**config.mk**
```make
export PLATFORM = asap7
export DESIGN_NAME = alu_uart_ctrl
export DESIGN_NICKNAME = d
export VERILOG_FILES = /design/src/rtl/alu_uart_ctrl.sv
export SDC_FILE = /design/constraint.sdc
export NUM_CORES = 1
export LEC_CHECK = 0
export ABC_CLOCK_PERIOD_IN_PS = 240
export BUFFER_PORTS_ARGS = -buffer_cell BUFx3_ASAP7_75t_R
export CELL_PAD_IN_SITES_DETAIL_PLACEMENT = 1
export CELL_PAD_IN_SITES_GLOBAL_PLACEMENT = 1
export CORE_ASPECT_RATIO = 1.75
export CORE_MARGIN = 2.5
export CORE_UTILIZATION = 43
export CORNER = BC
export DETAILED_ROUTE_END_ITERATION = 10
export PLACE_DENSITY = 0.79
export SLEW_MARGIN = 20
export SYNTH_ARGS = -nofsm -noshare
export SYNTH_HDL_FRONTEND = slang
export SYNTH_SLANG_ARGS = --single-unit
```
**constraint.sdc**
```tcl
# times in ps, capacitances in fF
create_clock -name clk -period 240 [get_ports clk]
set_input_delay 36 -clock clk [delete_from_list [all_inputs] [get_ports clk]]
set_output_delay 36 -clock clk [all_outputs]
set_load 0.5 [all_outputs]
```
**src/rtl/alu_uart_ctrl.sv**
```systemverilog
// alu_uart_ctrl: gathers A, B and opcode bytes from the UART and sends back one ALU result byte
module alu_uart_ctrl #(
  parameter int DBIT    = 8,
  parameter int OPCODE  = 6,
  parameter int TIMEOUT = 1_000_000
) (
  input  logic              clk,
  input  logic              reset,
  input  logic [DBIT-1:0]   rx_data,
  input  logic              rx_done_tick,
  input  logic              tx_done_tick,
  input  logic [DBIT-1:0]   alu_result,
  output logic [DBIT-1:0]   alu_a,
  output logic [DBIT-1:0]   alu_b,
  output logic [OPCODE-1:0] alu_op,
  output logic [DBIT-1:0]   tx_data,
  output logic              tx_start,
  output logic              busy
);
  localparam logic [2:0] WAIT_A  = 3'd0;
  localparam logic [2:0] WAIT_B  = 3'd1;
  localparam logic [2:0] WAIT_OP = 3'd2;
  localparam logic [2:0] SEND    = 3'd3;
  localparam logic [2:0] WAIT_TX = 3'd4;
  // a zero TIMEOUT still needs a one-bit counter so the declaration stays legal
  localparam int CW = (TIMEOUT > 0) ? $clog2(TIMEOUT + 1) : 1;
  localparam logic [CW-1:0] LIMIT = CW'(TIMEOUT);

  logic [2:0]    state, state_next;
  logic [CW-1:0] cnt;
  logic          collecting, expired;

  assign collecting = (state == WAIT_B) || (state == WAIT_OP);
  assign expired    = (TIMEOUT > 0) && (cnt == LIMIT);
  assign busy       = (state == SEND) || (state == WAIT_TX);

  // next-state: an incoming byte takes priority over a timeout firing in the same cycle
  always_comb begin
    state_next = state;
    case (state)
      WAIT_A:  state_next = rx_done_tick ? WAIT_B : WAIT_A;
      WAIT_B:  state_next = rx_done_tick ? WAIT_OP : (expired ? WAIT_A : WAIT_B);
      WAIT_OP: state_next = rx_done_tick ? SEND : (expired ? WAIT_A : WAIT_OP);
      SEND:    state_next = WAIT_TX;
      WAIT_TX: state_next = tx_done_tick ? WAIT_A : WAIT_TX;
      default: state_next = WAIT_A;
    endcase
  end

  // state, operand/opcode capture and the result hand-off to the transmitter
  always_ff @(posedge clk) begin
    if (reset) begin
      state    <= WAIT_A;
      alu_a    <= '0;
      alu_b    <= '0;
      alu_op   <= '0;
      tx_data  <= '0;
      tx_start <= 1'b0;
    end else begin
      state    <= state_next;
      tx_start <= (state == SEND);
      if (state == WAIT_A && rx_done_tick) alu_a <= rx_data;
      if (state == WAIT_B && rx_done_tick) alu_b <= rx_data;
      if (state == WAIT_OP && rx_done_tick) alu_op <= rx_data[OPCODE-1:0];
      if (state == SEND) tx_data <= alu_result;
    end
  end

  // inter-byte idle counter: runs only mid-frame, cleared by any accepted byte, saturates at the limit
  always_ff @(posedge clk) begin
    if (reset || !collecting || rx_done_tick || TIMEOUT == 0)
      cnt <= '0;
    else if (cnt != LIMIT)
      cnt <= cnt + 1'b1;
  end
endmodule

```
**asap7_excerpts/config.mk**
```make
# Some lines of asap7/config.mk
# A value set with ?= is a default, which the design's own settings replace.
export DONT_USE_CELLS          = *x1p*_ASAP7* *xp*_ASAP7*
export DONT_USE_CELLS          += SDF* ICG*
export IO_PLACER_H             ?= M4
export IO_PLACER_V             ?= M5
export PLACE_DENSITY ?= 0.60
export MIN_ROUTING_LAYER       ?= M2
export MIN_CLK_ROUTING_LAYER   ?= M4
export MAX_ROUTING_LAYER       ?= M7
```
**asap7_excerpts/tech.lef**
```lef
# Some lines of asap7/lef/asap7_tech_1x_201209.lef
LAYER M1
  TYPE ROUTING ;
  DIRECTION VERTICAL ;
  PITCH 0.036 ;
  WIDTH 0.018 ;
END M1
LAYER M2
  TYPE ROUTING ;
  DIRECTION HORIZONTAL ;
  WIDTH 0.018 ;
  PITCH 0.045 0.036 ;
END M2
LAYER M3
  TYPE ROUTING ;
  DIRECTION VERTICAL ;
  PITCH 0.036 ;
  WIDTH 0.018 ;
END M3
LAYER M4
  TYPE ROUTING ;
  DIRECTION HORIZONTAL ;
  PITCH 0.048 ;
  WIDTH 0.024 ;
END M4
LAYER M5
  TYPE ROUTING ;
  DIRECTION VERTICAL ;
  PITCH 0.048 ;
  WIDTH 0.024 ;
END M5
LAYER M6
  TYPE ROUTING ;
  DIRECTION HORIZONTAL ;
  PITCH 0.064 ;
  WIDTH 0.032 ;
END M6
LAYER M7
  TYPE ROUTING ;
  DIRECTION VERTICAL ;
  PITCH 0.064 ;
  WIDTH 0.032 ;
  TYPE ROUTING ;
  DIRECTION VERTICAL ;
END M7
# Some lines of asap7/lef/asap7sc7p5t_28_R_1x_220121a.lef
SITE asap7sc7p5t
  CLASS CORE ;
  SIZE 0.054 BY 0.270 ;
END asap7sc7p5t
```
**asap7_excerpts/setRC.tcl**
```tcl
# Some lines of asap7/setRC.tcl
# Resistance in kohm and capacitance in fF, per um of wire. Final timing uses extracted values instead.
set_layer_rc -layer M2 -resistance 4.62311E-02 -capacitance 1.84542E-01
set_layer_rc -layer M3 -resistance 3.63251E-02 -capacitance 1.53955E-01
set_layer_rc -layer M4 -resistance 2.03083E-02 -capacitance 1.89434E-01
set_layer_rc -layer M5 -resistance 1.93005E-02 -capacitance 1.71593E-01
set_layer_rc -layer M6 -resistance 1.18619E-02 -capacitance 1.76146E-01
set_layer_rc -layer M7 -resistance 1.25311E-02 -capacitance 1.47030E-01
set_wire_rc -signal -resistance 3.23151E-02 -capacitance 1.73323E-01
set_wire_rc -clock -resistance 5.13971E-02 -capacitance 1.44549E-01
```
**asap7_excerpts/cells.lib**
```liberty
/* An excerpt, not the whole library; the values are those that the flow read. Cells: for some kinds
   of gate, the type with the most total area after synthesis of the first run. It also covers part
   of the worst setup path after synthesis of the first run. Delay tables are given for some arcs of
   that path, cut to the rows and columns near its slews and loads. The other tables are samples,
   cut to their first index points. All files have the units and conditions of the first. Other
   cells, attributes and tables are omitted. */
/* asap7/lib/NLDM/asap7sc7p5t_INVBUF_RVT_FF_nldm_220122.lib.gz */
library (asap7sc7p5t_INVBUF_RVT_FF_nldm_211120) {
  delay_model : table_lookup;
  capacitive_load_unit (1,ff);
  leakage_power_unit : "1pW";
  time_unit : "1ps";
  voltage_unit : "1V";
  input_threshold_pct_fall : 50;
  input_threshold_pct_rise : 50;
  nom_temperature : 0;
  nom_voltage : 0.77;
  output_threshold_pct_fall : 50;
  output_threshold_pct_rise : 50;
  slew_lower_threshold_pct_fall : 10;
  slew_lower_threshold_pct_rise : 10;
  slew_upper_threshold_pct_fall : 90;
  slew_upper_threshold_pct_rise : 90;
  operating_conditions (PVT_0P77V_0C) {
    process : 1;
    temperature : 0;
    voltage : 0.77;
  }
  lu_table_template (delay_template_7x7_x1) {
    variable_1 : input_net_transition;
    variable_2 : total_output_net_capacitance;
  }
  cell (BUFx3_ASAP7_75t_R) {
    area : 0.08748;
    pin (Y) {
      direction : output;
      function : "A";
      timing () {
        related_pin : "A";
        timing_sense : positive_unate;
        timing_type : combinational;
        cell_fall (delay_template_7x7_x1) {
          index_1 ("10, 20, 40");
          index_2 ("1.44, 2.88, 5.76, 11.52");
          values ( \
            "13.7892, 15.4008, 18.1104, 22.91", \
            "16.8735, 18.4813, 21.196, 26.0084", \
            "21.4569, 23.1935, 26.0286, 30.9357" \
          );
        }
      }
    }
    pin (A) {
      direction : input;
      capacitance : 0.693513;
    }
  }
  cell (INVx1_ASAP7_75t_R) {
    area : 0.04374;
    leakage_power () {
      value : 32.6162;
    }
    pin (Y) {
      direction : output;
      function : "!A";
    }
    pin (A) {
      direction : input;
      capacitance : 0.683716;
    }
  }
}
/* asap7/lib/NLDM/asap7sc7p5t_OA_RVT_FF_nldm_211120.lib.gz */
library (asap7sc7p5t_OA_RVT_FF_nldm_211120) {
  cell (OA211x2_ASAP7_75t_R) {
    area : 0.11664;
    leakage_power () {
      value : 109.87;
    }
    pin (Y) {
      direction : output;
      function : "(A1 * B * C) + (A2 * B * C)";
    }
    pin (A1) {
      direction : input;
      capacitance : 0.541166;
    }
    pin (A2) {
      direction : input;
      capacitance : 0.570419;
    }
    pin (B) {
      direction : input;
      capacitance : 0.437017;
    }
    pin (C) {
      direction : input;
      capacitance : 0.447261;
    }
  }
}
/* asap7/lib/NLDM/asap7sc7p5t_SIMPLE_RVT_FF_nldm_211120.lib.gz */
library (asap7sc7p5t_SIMPLE_RVT_FF_nldm_250407) {
  lu_table_template (delay_template_7x7) {
    variable_1 : input_net_transition;
    variable_2 : total_output_net_capacitance;
  }
  power_lut_template (power_template_7x7) {
    variable_1 : input_transition_time;
    variable_2 : total_output_net_capacitance;
  }
  cell (AND2x2_ASAP7_75t_R) {
    area : 0.08748;
    pin (Y) {
      direction : output;
      function : "(A * B)";
      timing () {
        related_pin : "B";
        timing_sense : positive_unate;
        timing_type : combinational;
        cell_rise (delay_template_7x7) {
          index_1 ("5, 10");
          index_2 ("1.44, 2.88");
          values ( \
            "14.5526, 17.064", \
            "16.0074, 18.5079" \
          );
        }
      }
    }
    pin (A) {
      direction : input;
      capacitance : 0.565527;
    }
    pin (B) {
      direction : input;
      capacitance : 0.577011;
    }
  }
  cell (NAND2x1_ASAP7_75t_R) {
    area : 0.08748;
    cell_leakage_power : 73.0228;
    leakage_power () {
      value : 73.0228;
    }
    pin (Y) {
      direction : output;
      function : "(!A) + (!B)";
      internal_power () {
        related_pin : "B";
        rise_power (power_template_7x7) {
          index_1 ("5, 10, 20");
          index_2 ("0.72, 1.44, 2.88");
          values ( \
            "0.258992, 0.283162, 0.305277", \
            "0.236216, 0.257186, 0.281577", \
            "0.228164, 0.240709, 0.257539" \
          );
        }
      }
    }
    pin (A) {
      direction : input;
      capacitance : 1.07898;
    }
    pin (B) {
      direction : input;
      capacitance : 1.08055;
    }
  }
  cell (OR3x1_ASAP7_75t_R) {
    area : 0.08748;
    pin (Y) {
      direction : output;
      function : "(A) + (B) + (C)";
      timing () {
        related_pin : "C";
        timing_sense : positive_unate;
        timing_type : combinational;
        cell_fall (delay_template_7x7) {
          index_1 ("10, 20, 40");
          index_2 ("1.44, 2.88");
          values ( \
            "23.1986, 27.4568", \
            "24.8895, 29.1497", \
            "27.5249, 31.9081" \
          );
        }
      }
    }
    pin (A) {
      direction : input;
      capacitance : 0.653695;
    }
    pin (B) {
      direction : input;
      capacitance : 0.613187;
    }
    pin (C) {
      direction : input;
      capacitance : 0.646268;
    }
  }
  cell (OR5x1_ASAP7_75t_R) {
    area : 0.11664;
    pin (Y) {
      direction : output;
      function : "(A) + (B) + (C) + (D) + (E)";
      timing () {
        related_pin : "B";
        timing_sense : positive_unate;
        timing_type : combinational;
        cell_fall (delay_template_7x7) {
          index_1 ("20, 40");
          index_2 ("0.72, 1.44");
          values ( \
            "30.6456, 33.8186", \
            "34.6986, 37.9151" \
          );
        }
      }
    }
    pin (A) {
      direction : input;
      capacitance : 0.56734;
    }
    pin (B) {
      direction : input;
      capacitance : 0.522478;
    }
    pin (C) {
      direction : input;
      capacitance : 0.520474;
    }
    pin (D) {
      direction : input;
      capacitance : 0.52088;
    }
    pin (E) {
      direction : input;
      capacitance : 0.561649;
    }
  }
  cell (XOR2x2_ASAP7_75t_R) {
    area : 0.16038;
    pin (Y) {
      direction : output;
      function : "(A * !B) + (!A * B)";
      timing () {
        related_pin : "B";
        timing_sense : non_unate;
        timing_type : combinational;
        cell_rise (delay_template_7x7) {
          index_1 ("5, 10, 20, 40");
          index_2 ("1.44, 2.88");
          values ( \
            "23.7563, 26.3745", \
            "25.3921, 28.0178", \
            "28.3523, 30.9757", \
            "32.7811, 35.3928" \
          );
        }
      }
    }
    pin (A) {
      direction : input;
      capacitance : 0.995826;
    }
    pin (B) {
      direction : input;
      capacitance : 1.08174;
    }
  }
}
/* asap7/lib/NLDM/asap7sc7p5t_SEQ_RVT_FF_nldm_220123.lib */
library (asap7sc7p5t_SEQ_RVT_FF_nldm_220123) {
  lu_table_template (delay_template_7x7) {
    variable_1 : input_net_transition;
    variable_2 : total_output_net_capacitance;
  }
  power_lut_template (passive_power_template_7x1) {
    variable_1 : input_transition_time;
  }
  cell (DFFHQNx1_ASAP7_75t_R) {
    area : 0.2916;
    leakage_power () {
      value : 150.698;
    }
    pin (QN) {
      direction : output;
      function : "IQN";
      timing () {
        related_pin : "CLK";
        timing_sense : non_unate;
        timing_type : rising_edge;
        cell_fall (delay_template_7x7) {
          index_1 ("5, 10, 20");
          index_2 ("2.88, 5.76");
          values ( \
            "41.5655, 50.4255", \
            "43.095, 51.954", \
            "45.8049, 54.6668" \
          );
        }
      }
    }
    pin (CLK) {
      direction : input;
      capacitance : 0.52201;
      internal_power () {
        when : "(!D * !QN)";
        fall_power (passive_power_template_7x1) {
          index_1 ("5, 10, 20");
          values ( \
            "0.729938, 0.724046, 0.718802" \
          );
        }
      }
    }
    pin (D) {
      direction : input;
      capacitance : 0.62135;
    }
    ff (IQN,IQNN) {
      clocked_on : "CLK";
      next_state : "!D";
    }
  }
}
```
== The excerpt's cells in the synthesized netlist of the first run ==
Cells by type
  DFFHQNx1: count 54, area 15.746 µm²
  NAND2x1: count 44, area 3.849 µm²
  OA211x2: count 32, area 3.732 µm²
  INVx1: count 41, area 1.793 µm²
  OR3x1: count 12, area 1.050 µm²
  XOR2x2: count 3, area 0.481 µm²
  AND2x2: count 5, area 0.437 µm²
  OR5x1: count 1, area 0.117 µm²
  BUFx3: count 1, area 0.087 µm²
  other types (14): count 59, area 5.555 µm²
  total: count 252, area 32.849 µm²

== Worst setup path after synthesis of the first run, arc by arc ==
Ideal clock, no wire load.
Launch
  path kind: reg-to-reg
  launch clock arrival: 0.0 ps
Arcs
  DFFHQNx1: arc CLK -> QN, edges rise -> fall, slew at the input 0.0 ps, load capacitance 4.63 fF, cell delay 45.4 ps
  OR5x1: arc B -> Y, edges fall -> fall, slew at the input 32.9 ps, load capacitance 0.69 fF, cell delay 33.1 ps
  BUFx3: arc A -> Y, edges fall -> fall, slew at the input 11.5 ps, load capacitance 5.09 fF, cell delay 17.9 ps
  OR3x2: arc A -> Y, edges fall -> fall, slew at the input 11.7 ps, load capacitance 4.70 fF, cell delay 30.3 ps
  OR3x1: arc C -> Y, edges fall -> fall, slew at the input 18.4 ps, load capacitance 2.76 fF, cell delay 28.5 ps
  XOR2x2: arc B -> Y, edges fall -> rise, slew at the input 18.7 ps, load capacitance 0.58 fF, cell delay 26.4 ps
  AND2x2: arc B -> Y, edges rise -> rise, slew at the input 6.7 ps, load capacitance 0.62 fF, cell delay 13.6 ps
At the end point
  arrival time: 195.4 ps
  required time: 225.0 ps
  setup slack: 29.6 ps

==> results.txt, run 1 <==
The max-capacitance violation count came out at 0. The net switching power came out at ~150 uW. The number of cells on the worst reg-to-reg path is 5. The relative slew slack is 0.677. The vertical die dimension came out at 16.6 um. The share of total power dissipated in sequential elements is 0.597. The max-slew violation count came out at 0.

TritonCTS built the clock tree. For this run, the number of Yosys warnings is 1. Dividing the final minimum period by the clock period gives 0.916. The CTS sink count came out at 54.

The synthesized netlist cell count came out at approximately 250. The worst hold path passes through 3 cells. The path class of the tightest hold or removal check is in2reg. The total power is slightly above 600 uW. The number of CTS-inserted buffers is 5.

The number of design rule violations left after detail routing is 0. Of the total synthesized cell area, the portion taken by XOR and XNOR cells is 0.0195. The clock skew is 3.45 ps.

The fraction of layout cells with a size suffix above 1 came out at 0.380. Of the total power, the share spent switching nets is 0.242. STA puts the critical path data required time at 204 ps. Entering global routing, the biggest net connects 31 pins. The area growth from synthesis to layout is 21.4%. The count of nets left with antenna violations once routing finished came out at 0.

The biggest area contributor in the post-synthesis netlist is DFFHQNx1_ASAP7_75t_R. The final standard cell utilization of the core came out at 0.538. The overall overflow remaining after global route came out at 0. The internal portion of the total power is 460 uW. The die area is 192 sq um.

The global-route wire length before repair came out at 1110 um. The filler cell count in the final layout came out at 532. The congestion estimate from routability-driven global placement came to 0.522. Setup slack closes at 20.3 ps.

The routed wire length on M4 is 80 um. The share of the synthesized area in the top cell type came out at 0.479. The total nets after synthesis is 272. The worst setup path is launched from a flip-flop.

The via count of the first global-routing pass is ~2300. The count of final setup violators came out at 0. Counting distinct cell types in the post-synthesis netlist gives 23.

The power share of the combinational group came out at 0.123. The effective utilization at floorplan is 0.443. The final number of hold-violating endpoints came out at 0. The post-synthesis register bit count is 54. The register area share after synthesis came out at 0.479. The later-pin clock latency in the skew report is roughly 44 ps.

The critical path is of the reg2out type. The maximum vdd ir drop came out at roughly 3.8 mV. The synthesized netlist occupies a cell area of 32.8 sq um. The endpoint class of the critical path is an output port.

The worst-margin pin slew came out at slightly above 100 ps. The count of vias placed by the detailed router is 2249. In the post-synthesis netlist, the biggest area contributors are DFFHQNx1_ASAP7_75t_R (48%), NAND2x1_ASAP7_75t_R (12%), OA211x2_ASAP7_75t_R (11%). The mean area per synthesized cell is around 0.13 sq um. The total I/O pin count came out at 52. The flow ran to the end, and the final reports show no timing, DRC or antenna violations. By area, the combinational part of the netlist is dominated by simple AND/OR/NAND/NOR gates. Of the total synthesized cell area, the portion taken by AND, OR, NAND and NOR gates is 0.275. The level count of the clock H-tree is 2.

The post-detailed-placement half-perimeter wirelength came out at between 500 and 600 um. The total leakage power came out at between 0.02 and 0.025 uW. The number of DRC markers in iteration 0 is 88. Measured along the x axis, the die boundary spans between 10 and 15 um.

The routed length on M2 came out at between 200 and 250 um. The share of total power dissipated in the clock network is 0.280. Input and output buffers added on the ports amount to a little over 50.

Setup total negative slack on the finished layout was measured at 0 ps. OpenSTA, run right after detailed placement, puts the worst setup slack at 41.3 ps. The master cell of the clock root buffer is BUFx4_ASAP7_75t_R. The per-cell via count in the routed design came out at just under 6. The number of rows created at floorplan is 42. The largest fanout of any net on the critical path is 19. In the global route stage, overall resource usage came out at 0.0446. The number of post-CTS setup repair buffers is 0. The worst path needs roughly 220 ps of the cycle, external delays included. The top achievable clock speed is roughly 4600 MHz.

Setup repair after global routing left no endpoint under its margin. After detailed routing, the average wire length per cell comes to ~1.8 um. In the final design database the tool counted between 300 and 400 nets. In this run the power density over the cells is between 15000 and 20000 mW/mm^2. The total length of routed M3 wires is about 350 um. For the worst setup path, the data arrival time is between 150 and 200 ps. The routed design has a little under 700 um of wire.

The longest clock path from root to sink contains 2 buffers. The detailed-routing iteration count for the pre-antenna-repair pass came out at 4. The area of the placeable core is between 70 and 80 sq um. The share of the synthesized area in compound gates (AO/OA/AOI/OAI) is 0.138. Clock-pin slew was measured on the worst setup and hold paths at 22 ps. Of the total synthesized cell area, the portion taken by full adders, half adders and majority gates is 0. The diode insertion count for antenna repair is 0.
final cells by class:
cell class | count | area [sq um] | area share
well taps | 84 | 2.45 | 0.0614
clock buffers | 7 | 0.656 | 0.0164
clock inverters | 1 | 0.0729 | 0.00183
inverters | 41 | 1.79 | 0.0450
repair buffers | 57 | 4.97 | 0.125
multi-input cells | 143 | 14.2 | 0.356
flip-flops and latches | 54 | 15.7 | 0.395
path summary, 6_finish.rpt:
check	startpoint	endpoint	slack, ps
max	state[2]$_SDFF_PP0_	busy	20
min reg2reg	cnt[17]$_SDFFE_PP0P_	cnt[17]$_SDFFE_PP0P_	48
max reg2reg	cnt[2]$_SDFFE_PP0P_	cnt[14]$_SDFFE_PP0P_	42
min	tx_done_tick	state[2]$_SDFF_PP0_	8
cell usage in the layout, fill, tap and decap left out, drive strengths merged:
cell | synthesis | layout
OR4 | 9 | 9
OA21 | 2 | 2
AO22 | 1 | 1
AND4 | 1 | 1
BUF | 14 | 64
XNOR2 | 1 | 1
XOR2 | 3 | 3
OR2 | 5 | 5
NOR2 | 2 | 2
AND3 | 19 | 19
OAI21 | 4 | 4
NAND2 | 44 | 44
OR3 | 13 | 13
OA211 | 32 | 32
DFFHQN | 54 | 54
OR5 | 1 | 1
NAND3 | 1 | 1
INV | 41 | 42
AND2 | 5 | 5
cells by family (layout without fill, tap and decap cells):
| logic type | count (synthesis) | in the layout |
|---|---|---|
| buffers and inverters | 55 | 106 |
| flip-flops | 54 | 54 |
| AO/OA/AOI/OAI | 39 | 39 |
| XOR/XNOR | 4 | 4 |
| AND/OR/NAND/NOR | 100 | 100 |
critical path, cell delays in order (launching register included):
cell and delay, ps:
DFFHQNx1_ASAP7_75t_R 44, INVx1_ASAP7_75t_R 15, OR3x1_ASAP7_75t_R 23, BUFx3_ASAP7_75t_R 26, NAND2x1_ASAP7_75t_R 16, BUFx3_ASAP7_75t_R 14
cells in the mapped netlist, drive strengths merged:
cell type,instances
OR5,1
OA211,32
AND2,5
NOR2,2
NAND3,1
OR4,9
OR3,13
XOR2,3
AND3,19
XNOR2,1
BUF,14
DFFHQN,54
INV,41
OR2,5
AO22,1
OA21,2
AND4,1
OAI21,4
NAND2,44
flip-flops by register name, indices dropped and copies added (netlist names):
register	cells
cnt	20
alu_a	8
alu_b	8
tx_data	8
alu_op	6
state	3
tx_start	1
routing by layer:
layer / share of wire / global-route usage
M3: 0.51 / 0.0944
M4: 0.12 / 0.0331
M6: 0 / 0
M7: 0 / 0
M5: 0.066 / 0.0231
M2: 0.30 / 0.0677
through the flow:
stage | instance area [sq um] | hold slack (ps) | instances
CTS | 39.9 | 6.69 | 387
floorplan | 32.8 | 32.3 | 252
global placement | 39.1 | 46.5 | 378
finish | 39.9 | 8.25 | 387
detailed placement | 39.1 | 46.7 | 378
global route | 39.9 | 6.02 | 387
power groups by stage:
stage	Combinational [uW]	Sequential [uW]	Clock, uW
after floorplan	45.3	375	0
after global placement	74.2	376	0
after detailed placement	75.0	376	0
after CTS	75.7	362	174
after global routing	79.2	363	181
final	74.3	362	170
timing repair:
action                                  4_1_cts  5_1_grt
hold endpoints to repair                      2        0
endpoints found under the setup margin        0        0
resized for setup                             0        0
hold buffers                                  1        0
No activity file was read; power rests on OpenSTA's default activity.
==> run 2, diff against run 1 <==
--- a/config.mk
+++ b/config.mk
@@ -5,16 +5,17 @@
 export SDC_FILE = /design/constraint.sdc
 export NUM_CORES = 1
 export LEC_CHECK = 0
-export ABC_CLOCK_PERIOD_IN_PS = 240
+export ABC_CLOCK_PERIOD_IN_PS = 270
 export BUFFER_PORTS_ARGS = -buffer_cell BUFx3_ASAP7_75t_R
 export CELL_PAD_IN_SITES_DETAIL_PLACEMENT = 1
 export CELL_PAD_IN_SITES_GLOBAL_PLACEMENT = 1
 export CORE_ASPECT_RATIO = 1.75
 export CORE_MARGIN = 2.5
-export CORE_UTILIZATION = 43
+export CORE_UTILIZATION = 35
 export CORNER = BC
 export DETAILED_ROUTE_END_ITERATION = 10
-export PLACE_DENSITY = 0.79
+export GPL_TIMING_DRIVEN = 0
+export PLACE_DENSITY = 0.66
 export SLEW_MARGIN = 20
 export SYNTH_ARGS = -nofsm -noshare
 export SYNTH_HDL_FRONTEND = slang
==> constraint.sdc (replaced) <==
# times in ps, capacitances in fF
create_clock -name clk -period 270 [get_ports clk]
set_input_delay 40.5 -clock clk [delete_from_list [all_inputs] [get_ports clk]]
set_output_delay 40.5 -clock clk [all_outputs]
set_load 0.5 [all_outputs]
==> run 2 against run 1 <==
Power is 1.9% higher. Count of clock-buffer cells in the layout increased by 1. Sequential share of layout area is 1.4 points lower. Combinational power down 7.1%. Critical endpoint unchanged. Largest cell class unchanged.
==> results.txt, run 2 (same netlist as run 1, synthesis figures left out) <==
The worst setup path is launched from a flip-flop. The CTS sink count is 54 (unchanged). The largest individual stage delay along the critical path comes from the cell DFFHQNx1_ASAP7_75t_R. The number of flip-flops under the largest register name is 20 (unchanged).

The total power came out at 618 uW (+1.9%). The max-slew violation count is 0 (unchanged). The count of input and output buffers came to 51 (unchanged). The post-detailed-route count of antenna-violating nets is 0 (unchanged). The required time of the critical path is 230 ps (+26 ps). The power density over cell area is 14900 mW/mm^2 (-1.7%). The path class of the tightest hold or removal check is in2reg. The fraction of layout cells with a size suffix above 1 came out at 0.397 (+0.0179). The clock skew is 3.43 ps (-0.0220 ps). In the finished design, the share of the clock period the worst path needs comes to 0.935. The diode insertion count for antenna repair was 0 (unchanged). The register name with the most flops is cnt. The largest fanout of any net on the critical path came out at 10 (-9). The biggest cell delay along the critical path was 44 ps (about the same).

The number of DRC markers in iteration 0 is 68 (-23%). The top achievable clock speed is just under 4000 MHz. The endpoint arrival time on the critical path is 212 ps (+28 ps). The aggregate global-route resource usage was 0.0411 (-0.00343). The minimum period implied by the final worst setup slack is 252 ps. The final number of hold-violating endpoints was 0 (unchanged). The post-layout net count is 331 (+2.8%). The final standard cell utilization of the core is 0.460 (-0.0781).

The startpoint-to-endpoint class of the critical path is reg2out. The flow ran to the end, and the final reports show no timing, DRC or antenna violations. The vertical die dimension came to 17.8 um (+7.6%).

The die area came out at 220 sq um (+14%). The number of rows created at floorplan came out at 46 (+9.5%). The later-pin clock latency in the skew report came out at 45 ps (about the same). The worst-margin pin slew is 40.3 ps (-63.0 ps). The routed length on M2 is 234 um (+13%). The kind of cell with the highest combined delay along the critical path is buffers and inverters.

The routed wire length on M4 came out at 67 um (-16%). The clock slew at the register clock pins of the worst setup and hold paths came out at 23 ps (about the same). The number of design rule violations left after detail routing is 0 (unchanged). The post-detailed-placement half-perimeter wirelength was 583 um (+8.9%). The via count of the first global-routing pass came out at 2401 (+3.0%). The x dimension of the die is 12.3 um (+6.2%). The count of vias placed by the detailed router came out at 2268 (+0.84%). The level count of the clock H-tree is 2 (unchanged).

The max-capacitance violation count came to 0 (unchanged). The total detailed-routing wirelength came out at 736 um (+7.3%). In the layout the commonest cells are DFFHQNx1_ASAP7_75t_R (54), BUFx3_ASAP7_75t_R (52), NAND2x1_ASAP7_75t_R (44). The filler cell count in the final layout is 625 (+17%). The relative slew slack was 0.874 (+0.197). The overall overflow remaining after global route is 0 (unchanged). The total negative slack came out at 0 ps (unchanged). Walking the worst path, the cells encountered are INVx1 -> OR3x1 -> BUFx2 -> BUFx2 -> NAND2x1 -> BUFx3. The effective utilization at floorplan is 0.366 (-0.0778). The number of CTS-inserted buffers is 5 (unchanged). By instance count, the cell type seen most on the critical path is BUFx2_ASAP7_75t_R. The number of buffers on the longest clock path was 2 (unchanged). The number of placed cells counting well taps came out at 395 (+4.5%). The global-route wire length before repair is 1140 um (+3.2%).

Setup repair after global routing left no endpoint under its margin. The final routed wire length divided by cell count is 1.82 um (+2.8%). The detailed-routing iteration count for the pre-antenna-repair pass came out at 2 (-2). The count of buffering cells on the critical path with inverters included is 4 (+1). The total I/O pin count is 52 (unchanged). The library cell used most frequently in the layout, excluding fill and tap cells, is DFFHQNx1_ASAP7_75t_R. The total leakage power is 0.0258 uW (+5.0%).

The per-cell via count in the routed design came to 5.61 (-3.4%). The count of final setup violators is 0 (unchanged). The count of non-filler cells in the finished layout is 404 (+4.4%). The largest net degree at the start of global routing is 17 (-45%). The area growth from synthesis to layout is 25.9%. The CTS tree is built. The placer's final routability congestion estimate is 0.527 (+0.94%).

The area of the placeable core is 89.9 sq um (+21%). The master cell of the clock root buffer is BUFx4_ASAP7_75t_R. The maximum vdd ir drop is 4.16 mV (+10%). The total length of routed M3 wires came out at 382 um (+8.5%). STA classifies the critical path endpoint as an output port.
## run 2: worst register-to-register path, stage by stage (launching register included)
cell and delay (ps):
DFFHQNx1_ASAP7_75t_R 53, OR5x1_ASAP7_75t_R 35, BUFx3_ASAP7_75t_R 19, OR3x2_ASAP7_75t_R 34, OR3x1_ASAP7_75t_R 32, XOR2x2_ASAP7_75t_R 27
AND2x2_ASAP7_75t_R 14
## run 2: path summary, 6_finish.rpt
check	from	to	slack (ps)	cells past startpoint
worst max-delay path	state[2]$_SDFF_PP0_	busy	18	6
worst min-delay path	tx_done_tick	state[2]$_SDFF_PP0_	11	3
worst max register to register	cnt[1]$_SDFFE_PP0P_	cnt[14]$_SDFFE_PP0P_	50	6
worst min register to register	cnt[19]$_SDFFE_PP0P_	cnt[19]$_SDFFE_PP0P_	49	2
## run 2: repair_timing
| item | CTS | global route |
|---|---|---|
| hold buffers | 0 | 1 |
| resized for setup | 0 | 0 |
| setup buffers | 0 | 0 |
| hold endpoints to repair | 0 | 2 |
## run 2: cell type report
type | instances | area (sq um) | share of cell area
Multi-Input combinational cell | 143 | 14.2 | 0.343
Timing Repair Buffer | 52 | 4.53 | 0.110
Inverter | 41 | 1.79 | 0.0434
Clock buffer | 8 | 1.30 | 0.0314
Buffer | 14 | 1.11 | 0.0268
Sequential cell | 54 | 15.7 | 0.381
Tap cell | 92 | 2.68 | 0.0649
## run 2: report_power, final
part / internal [uW] / switching (uW)
registers: 314 / 8.05
clock network: 128 / 99.6
logic: 40.4 / 28.5
total: 482 / 136
## run 2: stage by stage
stage                     setup slack [ps]  instance area, sq um  hold WS (ps)
after floorplan                       59.6                  32.8          36.8
after global placement                49.5                  40.0          47.6
after detailed placement              48.3                  40.0          48.3
after CTS                             15.6                  41.3          1.08
after global routing                  6.71                  41.4          9.62
final                                 17.6                  41.4          11.2
## run 2: metal layers
layer | part of all wire | vias up | GRT usage
M5 | 0.069 | 2 | 0.0218
M4 | 0.091 | 46 | 0.0267
M2 | 0.32 | 1203 | 0.0634
M3 | 0.52 | 71 | 0.0888
M1 | - | 946 | -
M6 | 0 | 0 | 0
M7 | 0 | - | 0
